==> src/rtl/checkout_sequencer.sv <==
// checkout_sequencer
//   Clocked checkout flow around the item-check datapath. A scan key press
//   latches one item (UPC plus the decoder's Discounted/Stolen flags) and the
//   display and LEDs are driven from that latched copy. Tallies of accepted
//   items, discounted items and stolen items are kept. Each accepted clean
//   item starts a scan lockout of HOLD_CYCLES cycles. A stolen item raises a
//   sticky alarm that only the clear key releases.
//
// Ports
//   clk         system clock
//   reset_n     asynchronous active-low reset
//   scan_n      scan key, active-low, asynchronous to clk
//   clear_n     clear/acknowledge key, active-low, asynchronous to clk
//   upc         live {U,P,C} switches
//   mark        live Mark switch (consumed by the external item decoder)
//   disc_in     Discounted flag from the combinational item decoder
//   stolen_in   Stolen flag from the combinational item decoder
//   item_upc    latched UPC for the hex item decoder
//   item_valid  1 = item_upc is meaningful, 0 = blank display
//   disc_led    latched Discounted flag of the current item
//   alarm_led   sticky stolen alarm
//   busy        high in CAPTURE/HOLD/ALARM, scans are ignored
//   item_cnt    accepted scans (saturating)
//   disc_cnt    accepted scans with disc_in=1 (saturating)
//   alarm_cnt   accepted scans with stolen_in=1 (saturating)
module checkout_sequencer #(
    parameter int HOLD_CYCLES = 25_000_000,
    parameter int CNT_W       = 8
) (
    input  logic             clk,
    input  logic             reset_n,
    input  logic             scan_n,
    input  logic             clear_n,
    input  logic [2:0]       upc,
    input  logic             mark,
    input  logic             disc_in,
    input  logic             stolen_in,
    output logic [2:0]       item_upc,
    output logic             item_valid,
    output logic             disc_led,
    output logic             alarm_led,
    output logic             busy,
    output logic [CNT_W-1:0] item_cnt,
    output logic [CNT_W-1:0] disc_cnt,
    output logic [CNT_W-1:0] alarm_cnt
);

    localparam logic [1:0] S_IDLE    = 2'd0;
    localparam logic [1:0] S_CAPTURE = 2'd1;
    localparam logic [1:0] S_HOLD    = 2'd2;
    localparam logic [1:0] S_ALARM   = 2'd3;

    localparam int              TMR_W    = (HOLD_CYCLES > 1) ? $clog2(HOLD_CYCLES) : 1;
    localparam logic [TMR_W-1:0] TMR_LOAD = TMR_W'(HOLD_CYCLES - 1);

    // Saturating increment: a tally at its maximum stays there.
    function automatic logic [CNT_W-1:0] sat_inc(input logic [CNT_W-1:0] v, input logic en);
        if (en && (v != {CNT_W{1'b1}}))
            return v + 1'b1;
        else
            return v;
    endfunction

    // Mark only matters to the external decoder that produces disc_in/stolen_in.
    logic unused_mark;
    assign unused_mark = mark;

    logic             scan_sync_p0, scan_sync_p1, scan_prev_p2;
    logic             clr_sync_p0,  clr_sync_p1,  clr_prev_p2;
    logic             scan_p, clear_p;
    logic [1:0]       state;
    logic [TMR_W-1:0] timer;
    logic             clr_pend;

    // Stage p0/p1: two-flop synchronizers, preset to "released"; p2 holds the
    // previous synchronized level for falling-edge detection.
    always_ff @(posedge clk or negedge reset_n) begin
        if (!reset_n) begin
            scan_sync_p0 <= 1'b1;
            scan_sync_p1 <= 1'b1;
            scan_prev_p2 <= 1'b1;
            clr_sync_p0  <= 1'b1;
            clr_sync_p1  <= 1'b1;
            clr_prev_p2  <= 1'b1;
        end else begin
            scan_sync_p0 <= scan_n;
            scan_sync_p1 <= scan_sync_p0;
            scan_prev_p2 <= scan_sync_p1;
            clr_sync_p0  <= clear_n;
            clr_sync_p1  <= clr_sync_p0;
            clr_prev_p2  <= clr_sync_p1;
        end
    end

    // One pulse per press, however long the key is held.
    assign scan_p  = scan_prev_p2 & ~scan_sync_p1;
    assign clear_p = clr_prev_p2  & ~clr_sync_p1;

    assign busy = (state != S_IDLE);

    // Checkout FSM, item latch and tallies.
    always_ff @(posedge clk or negedge reset_n) begin
        if (!reset_n) begin
            state      <= S_IDLE;
            timer      <= '0;
            clr_pend   <= 1'b0;
            item_upc   <= 3'd0;
            item_valid <= 1'b0;
            disc_led   <= 1'b0;
            alarm_led  <= 1'b0;
            item_cnt   <= '0;
            disc_cnt   <= '0;
            alarm_cnt  <= '0;
        end else begin
            case (state)
                S_IDLE: begin
                    // Clear wins over a simultaneous scan; the scan is dropped.
                    if (clear_p) begin
                        item_valid <= 1'b0;
                        disc_led   <= 1'b0;
                        item_cnt   <= '0;
                        disc_cnt   <= '0;
                        alarm_cnt  <= '0;
                        timer      <= '0;
                    end else if (scan_p) begin
                        state <= S_CAPTURE;
                    end
                end
                S_CAPTURE: begin
                    item_upc   <= upc;
                    item_valid <= 1'b1;
                    disc_led   <= disc_in;
                    item_cnt   <= sat_inc(item_cnt, 1'b1);
                    disc_cnt   <= sat_inc(disc_cnt, disc_in);
                    alarm_cnt  <= sat_inc(alarm_cnt, stolen_in);
                    // A clear arriving now is applied once the capture has landed.
                    clr_pend   <= clear_p;
                    if (stolen_in) begin
                        alarm_led <= 1'b1;
                        state     <= S_ALARM;
                    end else begin
                        timer <= TMR_LOAD;
                        state <= S_HOLD;
                    end
                end
                S_HOLD: begin
                    clr_pend <= 1'b0;
                    if (clear_p || clr_pend) begin
                        item_valid <= 1'b0;
                        disc_led   <= 1'b0;
                        item_cnt   <= '0;
                        disc_cnt   <= '0;
                        alarm_cnt  <= '0;
                        timer      <= '0;
                        state      <= S_IDLE;
                    end else if (timer == '0) begin
                        state <= S_IDLE;
                    end else begin
                        timer <= timer - 1'b1;
                    end
                end
                S_ALARM: begin
                    clr_pend <= 1'b0;
                    if (clear_p || clr_pend) begin
                        alarm_led <= 1'b0;
                        state     <= S_IDLE;
                    end
                end
                default: state <= S_IDLE;
            endcase
        end
    end

endmodule

==> config.mk <==
export PLATFORM = asap7
export DESIGN_NAME = checkout_sequencer
export DESIGN_NICKNAME = d
export VERILOG_FILES = /design/src/rtl/checkout_sequencer.sv
export SDC_FILE = /design/constraint.sdc
export NUM_CORES = 1
export LEC_CHECK = 0
export ABC_AREA = 1
export BUFFER_PORTS_ARGS = -buffer_cell BUFx2_ASAP7_75t_R
export CAP_MARGIN = 40
export CORE_UTILIZATION = 51
export CORNER = WC
export DETAILED_ROUTE_END_ITERATION = 7
export HOLD_SLACK_MARGIN = 15.0
export PLACE_DENSITY = 0.72
export SYNTH_ARGS = -nofsm -noshare
export SYNTH_HDL_FRONTEND = slang
export SYNTH_SLANG_ARGS = --single-unit
==> constraint.sdc <==
# times in ps, capacitances in fF
create_clock -name clk -period 1070 [get_ports clk]
set_input_delay 107 -clock clk [delete_from_list [all_inputs] [get_ports clk]]
set_output_delay 107 -clock clk [all_outputs]
set_load 2 [all_outputs]
# Yosys cells after proc, flatten, opt, wreduce, memory -nomap -nowiden
# Cells that the tools add are included.
op_classes:
  add_sub_neg: 4
  n_mul: 0
  n_div: 0
  n_lt_le_gt_ge: 0
  eq_ne: 18
  shifts: 0
  n_mux: 27
  bitwise_logic: 4
  n_reduce_logical: 17
op_table:
  columns: ["cell", "n"]
  rows:
  - ["two-way mux 25 bit", 4]
  - ["one-hot mux 25 bit (3 select lines)", 1]
  - ["one-hot mux 8 bit (3 select lines)", 3]
  - ["two-way mux 8 bit", 5]
  - ["zero test 25 bit", 1]
  - ["subtractor 25 x 1 -> 25 bit (second input constant)", 1]
  - ["adder 8 x 1 -> 8 bit (second input constant)", 3]
  - ["!= test 8 bit (second input constant)", 3]
  - ["!= test 2 bit (second input constant)", 10]
  - ["AND reduction 4 bit", 5]
  - ["two-way mux 2 bit", 5]
  - ["one-hot mux 2 bit (4 select lines)", 1]
  - ["!= test 3 bit (second input constant)", 2]
  - ["one-hot mux 1 bit (3 select lines)", 2]
  - ["AND reduction 3 bit", 2]
  - ["nonzero test 2 bit", 3]
  - ["equality test 2 bit (second input constant)", 2]
  - ["two-way mux 1 bit", 4]
  - ["one-hot mux 1 bit (2 select lines)", 2]
  - ["nonzero test 3 bit", 1]
  - ["AND 1 bit", 2]
  - ["equality test 2 x 1 -> 1 bit (second input constant)", 1]
  - ["logical AND 1 bit", 2]
  - ["zero test 2 bit", 1]
  - ["other kinds (3)", 4]
word_totals:
  ff_bits: 64
  latchBits: 0
  ram_bits: 0
  romBits: 0
  output_inout_bits: 31
  elab_cells: 86
  memories: 0

# Depth between registers and ports, before layout
# Gate-level depths: netlist of the first run.
logic_depth:
  word_depth: 5
  ltp_mapped: 11
  ltp_nobuf: 10

# Worst setup path after synthesis of the first run
# Ideal clock, no wire load.
synth_timing:
  kind: "flip-flop to flip-flop"
  start: "register timer[0]"
  end: "register timer[10]"
  setup_time_ps: 35.4
  arrival_time_ps: 481.1
  t_required_ps: 1034.6
  slack_ps: 553.5
  stages_incl_launch_ff: 11
  n_path_buf: 1
  cell_sequence: "DFFASRHQNx1 > NAND2x2 > NOR2x2 > NAND2x2 > NOR2x2 > NAND3x2 > NOR2x2 > AOI21x1 > BUFx6f > NAND2x2 > NAND2x2"
synth_via:
  elab_chain_len: 4
synth_rtl:
  columns: ["item", "line_no", "rtl"]
  rows:
  - ["from (decl)", "72", "logic [TMR_W-1:0] timer;"]
  - ["from (signal assigned)", "159", "timer <= timer - 1'b1;"]
  - ["subtractor 25 x 1 -> 25 bit", "159", null]
  - ["two-way mux 25 bit", "156", "end else if (timer == '0) begin"]
  - ["two-way mux 25 bit", "148", "if (clear_p || clr_pend) begin"]
  - ["one-hot mux 25 bit (3 select lines)", "115", "case (state)"]
# Several ways; a longest one is shown, not always the timed one. The select of a mux whose other input is x is not followed.
# A chain may end at the register's enable or synchronous reset.

# Worst setup path after layout of the first run
layout_timing:
  start: "register state[1]"
  end: "register timer[2]"
layout_via:
  elab_chain_len: 3
layout_rtl:
  columns: ["item", "line_no", "rtl"]
  rows:
  - ["from (decl)", "71", "logic [1:0] state;"]
  - ["from (signal assigned)", "104", "state <= S_IDLE;"]
  - ["from (signal assigned)", "126", "state <= S_CAPTURE;"]
  - ["from (signal assigned)", "140", "state <= S_ALARM;"]
  - ["equality test 2 bit (tied with other cells)", "115", null]
  - ["!= test 3 bit (no line) (tied with other cells)", null, null]
  - ["AND reduction 4 bit (no line)", null, null]
# Several ways; a longest one is shown, not always the timed one.

==> summary.md, run 1 <==
| Metric | Value |
|---|---|
| Final cell count without fillers | 662 |
| Area of the multi-input gates | 35.8 um^2 |
| Cells after Synth | 469 |
| Slew @ Worst Pin | 211 ps |
| Initial DRC count | 80 |
| CTS tree | built |
| Hold Vio Cnt, Final | 0 |
| Share of layout cells above drive strength 1 | 24.1% |
| Drc violations | 0 |
| Die area | 176 um^2 |
| Ranking of synthesized cells by area | DFFASRHQNx1 37%, NAND2x1 12%, XOR2x2 6.7%, NAND3x1 6.2%, NAND2x2 5.8% |
| DRT Wirelength | 1.07 mm |
| #FFs+latches synth | 64 |
| CTS Sinks | 64 |
| CP Launch Type | flip-flop |
| Psw | 0.160 mW |
| Largest net degree at the start of global routing | 38 |
| HP Class | in -> async |
| PortBufs | 39 |
| Core ar. | 124 um^2 |
| Top cell type's share of synthesized area | 37.4% |
| Antenna-violating nets left | 0 |
| Total grt overflow | 0 |
| Post-synthesis instance area | 64.8 um^2 |
| Number of placed I/O pins | 41 |
| Largest family of logic cells by synthesized area | simple AND/OR/NAND/NOR gates |
| Final setup fails | 0 |
| Clock Skew | 5.70 ps |
| DR vias | 4126 |
| Fin. max-slew vios | 0 |
| Fmax | 1530 MHz |
| Final nets | 586 |
| Commonest cells in the netlist | 92 x NAND2x1, 66 x INVx1, 64 x DFFASRHQNx1 |
| Dpl cells | 645 |
| Synth async-reset ratio | 100% |
| Final GP Congestion | 0.542 |
| Sequential power share | 24.4% |
| Switching Share | 50.1% |
| FP Rows | 41 |
| Final Cycle Share | 60.9% |
| Main synth FF type | DFFASRHQNx1 |
| H-tree depth | 3 |
| Reg clk slew, reported paths | 33 ps |
| Vias/cell | 6.23 |
| Crit Path Category | reg -> reg |
| Later-pin clock latency in the skew report | 92 ps |
| Wire length per cell | 1.62 um |
| Compound-Gate Fraction of Synth Area | 12.2% |
| Most numerous cell in the Yosys netlist | NAND2x1 |
| Die Width | 13.3 um |
| Post-Layout Inst Area | 73.7 um^2 |
| RSZ-0062 raised after global routing | no |
| Max VDD drop | 2.43 mV |
| Register area | 24.3 um^2 |
| Critical Path AT | 712 ps |
| Max Root-Sink Buffers | 2 |
| First drt pass iteration count | 3 |
| Setup TNS | 0 ps |
| Adder-Cell Fraction of Synth Area | 0% |
| Setup slack, reg-to-reg | 418 ps |
| Avg Cell Area, Syn | 0.138 um^2 |
| Synth cell types | 30 |
| WHS | 34.4 ps |
| GR Util All Layers | 7.84% |
| Ys Warns | 1 |
| Final core occ | 59.3% |
| Gate power share | 62.4% |
| Outcome | completed |
| Vias in the first global route | 4025 |
| Largest area contributor in the netlist | DFFASRHQNx1 |
| Worst setup EP type | flip-flop |
| Clock Power Share | 13.2% |
| Power Density | 4320 nW/um^2 |
| Req. time, crit path | 1130 ps |
| ANT cells | 0 |
| Root Driver | BUFx4 |
| CTS Buf Count | 9 |
| Area Overhead vs Synth | 13.8% |
| Post-synthesis xor/xnor area fraction | 6.93% |
| Cell-internal power | 0.158 mW |
| Filler instances | 663 |
| Post-DP HPWL | 791 um |
| Die height | 13.3 um |
| Max Cap Viol | 0 |
| Seq/Total Area, Yosys | 37.4% |
| Normalized max-slew margin | 34.0% |
| Post-synthesis simple-gate area fraction | 36.1% |
| Post-route minimum period | 652 ps |
| CP max FO | 18 |
| Leakage | 703 nW |
| Starting density of the core | 52.1% |
| DP Area | 71.8 um^2 |
| Wire length of the first global-routing pass | 1.83 mm |
==> cell usage in the layout, fill, tap and decap left out, drive strengths merged <==
| cell type | n |
|---|---|
| NAND2 | 118 |
| INV | 71 |
| DFFASRHQN | 64 |
| TIEHI | 64 |
| BUF | 61 |
| NOR2 | 44 |
| OAI21 | 30 |
| XOR2 | 27 |
| NAND3 | 26 |
| AO21 | 21 |
| AND3 | 9 |
| AOI21 | 8 |
| AND2 | 7 |
| OA21 | 5 |
| OR3 | 5 |
| AND4 | 4 |
| NOR3 | 4 |
| OR2 | 3 |
| OAI22 | 3 |
| AOI211 | 2 |
| AO32 | 2 |
| AO22 | 1 |
| XNOR2 | 1 |
==> per-layer routing <==
metal  vias to the layer above  global-route usage (%)  wire length [um]
M5                           0                    2.85                31
M6                           0                       0                 0
M4                          34                    1.90                70
M2                        2302                    18.2               429
M3                         182                    15.6               539
M1                        1608                       -                 -
M7                           -                       0                 0
==> layout make-up <==
cell class | instances | share of cell area [%]
timing repair buffer | 47 | 4.88
multi-input combinational | 320 | 48.5
sequential | 64 | 32.9
inverter | 70 | 4.25
tap | 82 | 3.24
clock buffer | 14 | 2.27
tie | 64 | 3.80
clock inverter | 1 | 0.119
==> stage by stage <==
stage / setup WS, ps / total power [mW]
3_5_place_dp: 421 / 0.278
5_1_grt: 387 / 0.334
4_1_cts: 417 / 0.320
6_report: 418 / 0.319
3_3_place_gp: 351 / 0.272
2_1_floorplan: 554 / 0.260
==> path summary, 6_finish.rpt <==
| kind | end | cells after the start | start |
|---|---|---|---|
| min | alarm_cnt[1] | 1 | reset_n |
| max | timer[2] | 9 | state[1] |
| min reg2reg | clr_sync_p1 | 1 | clr_sync_p0 |
| min in group clk | scan_sync_p0 | 2 | scan_n |
| max reg2reg | timer[2] | 9 | state[1] |
| max in group asynchronous | scan_sync_p1 | 2 | reset_n |
==> registers in the layout (all words and copies together) (netlist names), 2 cells and up <==
name / cells
state: 2
alarm_cnt: 8
timer: 25
item_upc: 3
item_cnt: 8
disc_cnt: 8
==> power groups by stage <==
stage / combinational, mW / sequential, mW / clock, mW
after detailed placement: 0.200 / 0.0787 / 0
after floorplan: 0.184 / 0.0763 / 0
final: 0.199 / 0.0776 / 0.0421
after global placement: 0.194 / 0.0783 / 0
after global routing: 0.210 / 0.0788 / 0.0448
after CTS: 0.200 / 0.0777 / 0.0426
==> critical path: stages, from the launching register on <==
cell and delay (ps):
DFFASRHQNx1 124, INVx1 52, NOR2x2 77, INVx2 98, OAI21x1 45, INVx1 34
OAI21x1 16, BUFx2 96, NAND2x1 43, NAND2x2 27
==> cell families after synthesis <==
group / after synthesis
AOI/OAI and AO/OA: 72
xor gates and xnor gates: 28
buffers and inverters: 84
DFF: 64
other: 1
and+or+nand+nor: 220
==> repair_timing <==
| item | 4_1_cts | 5_1_grt |
|---|---|---|
| endpoints found under the hold margin | 2 | 0 |
| resized for setup | 0 | 0 |
| hold buffers | 2 | 0 |
| setup buffers | 0 | 0 |
Note: power is estimated with default switching activity, not from simulation.
==> run 2, diff against run 1 <==
clock period = 640 ps   (was 1070 ps; I/O delays follow)
==> summary.md, run 2 (synthesis results as in run 1) <==
| Metric | Value |
|---|---|
| Max Cap Viol | 0 (unchanged) |
| Clock Skew | 6.37 ps (+0.668 ps) |
| Hold Vio Cnt, Final | 0 (unchanged) |
| Final Cycle Share | 88.2% (+27 points) |
| Setup TNS | 0 ps (unchanged) |
| CTS Buf Count | 9 (unchanged) |
| Fin. max-slew vios | 0 (unchanged) |
| Worst hold stages | 3 |
| GR Util M2 | 17.7% (-0.46 points) |
| Slew @ Worst Pin | 178 ps (-32.6 ps) |
| PnR worst setup slack | 75.2 ps (-343 ps) |
| Setup bufs post-CTS | 0 (unchanged) |
| Die area | 176 um^2 (unchanged) |
| Outcome | completed |
| Total grt overflow | 0 (unchanged) |
| Most common cell after layout, fill and taps aside | NAND2x1 |
| M4 usage | 1.90% (unchanged) |
| Gr busiest metal | M2 |
| Vias/cell | 6.07 (-2.6%) |
| FP Rows | 41 (unchanged) |
| DR vias | 4098 (-0.68%) |
| Worst r2r src | state[0] |
| GR Util M3 | 15.1% (-0.41 points) |
| CTS Sinks | 64 (unchanged) |
| Die height | 13.3 um (unchanged) |
| Critical Path AT | 628 ps (-84 ps) |
| ANT cells | 0 (unchanged) |
| Core ar. | 124 um^2 (unchanged) |
| Drc violations | 0 (unchanged) |
| Largest net degree at the start of global routing | 33 (-13%) |
| Final nets | 598 (+2.0%) |
| Normalized max-slew margin | 44.2% (+10 points) |
| M4 Routed Length | 64 um (-8.6%) |
| Largest Register | timer |
| CTS tree | built |
| Wire length per cell | 1.55 um (-4.2%) |
| Power Density | 7120 nW/um^2 (+65%) |
| Pre-CTS setup slack | 78.0 ps (-343 ps) |
| Hold path start | upc[0] |
| CP Launch Type | flip-flop |
| Initial DRC count | 48 (-40%) |
| Vias in the first global route | 3932 (-2.3%) |
| DRT M2 WL | 427 um (-0.47%) |
| HP Class | in -> reg |
| Leakage | 715 nW (+1.7%) |
| Number of placed I/O pins | 41 (unchanged) |
| Starting density of the core | 52.1% (unchanged) |
| Setup slack, reg-to-reg | 75 ps (-343 ps) |
| Most frequent cells in the layout | 92 x NAND2x1, 66 x INVx1, 64 x DFFASRHQNx1, 64 x TIEHIx1, 56 x BUFx2 |
| Wire length of the first global-routing pass | 1.79 mm (-2.1%) |
| Die Width | 13.3 um (unchanged) |
| H-tree depth | 3 (unchanged) |
| Worst setup EP type | flip-flop |
| Overall power | 0.531 mW (+67%) |
| Req. time, crit path | 703 ps (-428 ps) |
| Area Overhead vs Synth | 15.2% |
| RSZ-0062 raised after global routing | no |
| Worst Reg-to-Reg Cells | 9 (unchanged) |
| RR Endpoint | alarm_cnt[0] |
| M3 wire length | 515 um (-4.5%) |
| Post-DP HPWL | 758 um (-4.2%) |
| Reg clk slew, reported paths | 33 ps (about the same) |
| Final setup fails | 0 (unchanged) |
| Post-CTS Resized | 0 (unchanged) |
| PortBufs | 39 (unchanged) |
| DRT Wirelength | 1.05 mm (-2.3%) |
| Hold EP | item_upc[0] |
| Share of layout cells above drive strength 1 | 25.8% (+1.7 points) |
| GR Util All Layers | 7.74% (-0.096 points) |
| Antenna-violating nets left | 0 (unchanged) |
| Max VDD drop | 3.29 mV (+35%) |
| Post-route minimum period | 565 ps (-86.8 ps) |
| Largest register FFs | 25 (unchanged) |
| Root Driver | BUFx4 |
| Max Root-Sink Buffers | 2 (unchanged) |
| Crit Path Category | reg -> reg |
| CP max FO | 8 (-10) |
| First drt pass iteration count | 3 (unchanged) |
| Final GP Congestion | 0.515 (-5.0%) |
| Later-pin clock latency in the skew report | 92 ps (about the same) |
| Fmax | 1770 MHz (+15%) |
[run 2: metal layers]
metal  part of all wire (%)  vias to the layer above
M7                        0                        -
M5                      3.7                        0
M1                        -                     1632
M3                       49                      149
M6                        0                        0
M4                      6.1                       32
M2                       41                     2285
[run 2: through the flow]
| step | utilization, % | std cells | cell area (um^2) | hold WS (ps) |
|---|---|---|---|---|
| floorplan | - | 532 | 67.6 | 21.2 |
| global placement | 57.7 | 645 | 71.7 | 68.4 |
| detailed placement | 57.7 | 645 | 71.7 | 68.3 |
| CTS | 59.9 | 673 | 74.5 | 17.2 |
| global route | 60.0 | 675 | 74.7 | 15.4 |
| finish | 60.0 | 675 | 74.7 | 24.1 |
[run 2: critical path: stages, from the launching register on]
cell,delay (ps)
DFFASRHQNx1,122
INVx1,59
NOR2x1,38
NAND2x2,55
NAND2x2,38
NOR2x1,37
INVx1,23
AOI21x1,80
XOR2x2,65
NOR2x1,15
[run 2: area by class of cell]
| cell class | instances | area, um^2 |
|---|---|---|
| clock buffers | 13 | 1.65 |
| clock inverters | 3 | 0.262 |
| fillers | 664 | 49.7 |
| inverters | 70 | 3.13 |
| multi-input cells | 320 | 35.8 |
| flip-flops and latches | 64 | 24.3 |
| well taps | 82 | 2.39 |
| tie cells | 64 | 2.80 |
| repair buffers | 59 | 4.37 |
[run 2: worst max-delay path by stage]
stage	start	to	slack [ps]	cells past startpoint
CTS	state[0]	alarm_cnt[0]	74	9
floorplan	timer[0]	timer[10]	124	10
global placement	state[0]	alarm_cnt[0]	84	9
global route	state[0]	alarm_cnt[0]	54	9
finish	state[0]	alarm_cnt[0]	75	9
detailed placement	state[0]	alarm_cnt[0]	78	9
[run 2: what timing repair did]
action | 4_1_cts | 5_1_grt
hold buffers | 12 | 2
endpoints found under the hold margin | 33 | 2
endpoints found under the setup margin | 0 | 0
[run 2: where the power goes]
part | switching [mW] | total (mW) | internal, mW
Combinational | 0.207 | 0.328 | 0.121
Sequential | 0.0259 | 0.129 | 0.103
Clock | 0.0347 | 0.0738 | 0.0391
Total | 0.267 | 0.531 | 0.263
==> run 3, diff against run 2 <==
ABC_AREA = 0   (was 1)
CORE_ASPECT_RATIO = 2   (was unset)
==> summary.md, run 3 <==
| Metric | Value |
|---|---|
| Post-route minimum period | 536 ps (-28.6 ps) |
| Synth async-reset ratio | 100% (unchanged) |
| Max VDD drop | 1.57 mV (-52%) |
| Root Driver | BUFx4 |
| Most frequent cells in the layout | 64 x DFFASRHQNx1, 64 x TIEHIx1, 62 x INVx1 |
| Reg clk slew, reported paths | 33 ps (about the same) |
| Share of layout cells above drive strength 1 | 24.5% (-1.3 points) |
| Synth cell types | 37 (+23%) |
| Vias in the first global route | 3669 (-6.7%) |
| Power Density | 6710 nW/um^2 (-5.7%) |
| CP max FO | 18 (+10) |
| Fmax | 1870 MHz (+5.3%) |
| Pre-CTS setup slack | 108 ps (+30.4 ps) |
| Ranking of synthesized cells by area | DFFASRHQNx1 46%, AO21x1 9.0%, AND3x1 5.2%, INVx1 5.2%, NAND2x1 4.0% |
| RSZ-0062 raised after global routing | no |
| Slew @ Worst Pin | 193 ps (+14.2 ps) |
| Crit Path Category | reg -> reg |
| Post-synthesis instance area | 52.6 um^2 (-19%) |
| Seq/Total Area, Yosys | 46.1% (+8.7 points) |
| DR vias | 3909 (-4.6%) |
| Final Cycle Share | 83.8% (-4.5 points) |
| GR Util All Layers | 8.87% (+1.1 points) |
| M4 Routed Length | 61 um (-4.7%) |
| Overall power | 0.415 mW (-22%) |
| Buffers & Inverters on Critical Path | 0 (-2) |
| Fin. max-slew vios | 0 (unchanged) |
| Most numerous cell in the Yosys netlist | DFFASRHQNx1 |
| WHS | 18.3 ps (-5.87 ps) |
| H-tree depth | 3 (unchanged) |
| Post-DP HPWL | 787 um (+3.9%) |
| Wire length of the first global-routing pass | 1.72 mm (-4.3%) |
| CP Launch Type | flip-flop |
| Final GP Congestion | 0.540 (+4.9%) |
| #FFs+latches synth | 64 (unchanged) |
| Top delay family on crit path | simple AND/OR/NAND/NOR gates |
| Initial DRC count | 98 (+100%) |
| DRT Wirelength | 1.06 mm (+1.6%) |
| Worst r2r src | timer[10] |
| Avg Cell Area, Syn | 0.136 um^2 (-1.4%) |
| Slowest library cell on the worst path | DFFASRHQNx1 |
| PortBufs | 39 (unchanged) |
| Outcome | completed |
| Setup bufs post-CTS | 0 (unchanged) |
| Clock Skew | 6.38 ps (+0.0106 ps) |
| Ys Warns | 1 (unchanged) |
| Normalized max-slew margin | 39.8% (-4.4 points) |
| Final setup fails | 0 (unchanged) |
| Later-pin clock latency in the skew report | 91 ps (about the same) |
| HP Class | in -> async |
| Die Width | 9.18 um (-31%) |
| Largest net degree at the start of global routing | 39 (+18%) |
| Die height | 16.4 um (+23%) |
| Worst setup EP type | flip-flop |
| CTS Buf Count | 9 (unchanged) |
| ANT cells | 0 (unchanged) |
| Critical Path AT | 598 ps (-29 ps) |
| Req. time, crit path | 702 ps (about the same) |
| Top cell type's share of synthesized area | 46.1% (+8.7 points) |
| Main synth FF type | DFFASRHQNx1 |
| Cells after Synth | 386 (-18%) |
| Wire length per cell | 1.78 um (+15%) |
| Starting density of the core | 52.5% (+0.41 points) |
| Largest register FFs | 25 (unchanged) |
| Hold Vio Cnt, Final | 0 (unchanged) |
| Vias/cell | 6.54 (+7.7%) |
| Antenna-violating nets left | 0 (unchanged) |
| Max Root-Sink Buffers | 2 (unchanged) |
| Total grt overflow | 0 (unchanged) |
| Largest Register | timer |
| CTS tree | built |
| Largest area contributor in the netlist | DFFASRHQNx1 |
| CTS Sinks | 64 (unchanged) |
| Final core occ | 61.8% (+1.8 points) |
| Leakage | 596 nW (-17%) |
| Max Cap Viol | 0 (unchanged) |
| Final nets | 499 (-17%) |
| DRT M2 WL | 325 um (-24%) |
| Setup TNS | 0 ps (unchanged) |
| First drt pass iteration count | 4 (+1) |
| Cells along the critical path | AND4x2, AND4x1, AND5x2, AOI21x1, AO21x2, NAND2x2 |
| M3 wire length | 647 um (+26%) |
| Number of placed I/O pins | 41 (unchanged) |
| Commonest cells in the netlist | 64 x DFFASRHQNx1, 62 x INVx1, 54 x AO21x1 |
| Worst path max stage delay | 123 ps (about the same) |
| Drc violations | 0 (unchanged) |
| Crit path from | timer[10] |
| Core ar. | 100 um^2 (-20%) |
| Die area | 150 um^2 (-15%) |
| PnR worst setup slack | 104 ps (+28.6 ps) |
| FP Rows | 52 (+27%) |
| Area Overhead vs Synth | 17.7% |
[run 3: changes by cell type after synthesis, moves of 9 or more]
cell     before  now
OR3x1         5   15
NOR2x1       40    2
BUFx2         8   17
NAND3x1      25    0
NAND2x1      92   24
OAI21x1      30   10
XOR2x2       27    0
AO21x1       21   54
AND3x1        9   31
AO32x1        2   12
NAND2x2      26    1
OA21x2        5   16
[run 3: power by group]
group | internal, mW | leakage [nW] | switching, mW
combinational | 0.0988 | 440 | 0.118
clock | 0.0297 | 26.3 | 0.0348
sequential | 0.106 | 129 | 0.0269
total | 0.235 | 596 | 0.180
[run 3: through the flow]
stage          instances  cell area [um^2]
3_3_place_gp         575              59.7
2_1_floorplan        449              55.3
4_1_cts              597              61.8
3_5_place_dp         575              59.7
5_1_grt              598              61.9
6_report             598              61.9
[run 3: worst register-to-register path, delay by kind of cell, from the launching register on]
kind	cells	stage delay (ps)
flip-flops	1	123
AO/OA/AOI/OAI	2	146
AND/OR/NAND/NOR	4	239
[run 3: worst paths after layout]
check / cells after the start / to / slack (ps)
worst max-delay path: 6 / timer[4] / 104
worst min register to register: 1 / clr_sync_p1 / 68
max in group asynchronous: 3 / timer[2] / 427
min in group clk: 3 / item_upc[1] / 19
worst max register to register: 6 / timer[4] / 104
worst min-delay path: 2 / alarm_cnt[1] / 18
[run 3: logic make-up (layout without fill, tap and decap cells)]
kind of cell           after synthesis  in the layout  synth area share [%]
AO/OA/AOI/OAI                      117            117                  23.0
XOR/XNOR                             1              1                 0.305
buffers and inverters               83            128                  8.51
flip-flops                          64             64                  46.1
other                                1             64                0.0832
AND/OR/NAND/NOR                    120            120                  22.0
[run 3: layer usage]
layer	share of wire, %	global-route usage, %	up-vias
M3	61	22.4	197
M5	2.6	3.02	0
M6	0	0	0
M1	-	-	1474
M4	5.7	1.44	33
M7	0	0	-
M2	31	15.6	2205
[run 3: layout make-up]
type                            count  area (um^2)
Fill cell                         571         38.2
Tie cell                           64         2.80
Clock buffer                       12         1.27
Inverter                           62         2.71
Sequential cell                    64         24.3
Tap cell                          104         3.03
Timing Repair Buffer               50         3.66
Multi-Input combinational cell    238         23.8
Clock inverter                      4        0.335
[run 3: timing repair]
item	CTS	global route
hold endpoints to repair	34	1
resized for setup	0	0
hold buffers	6	1
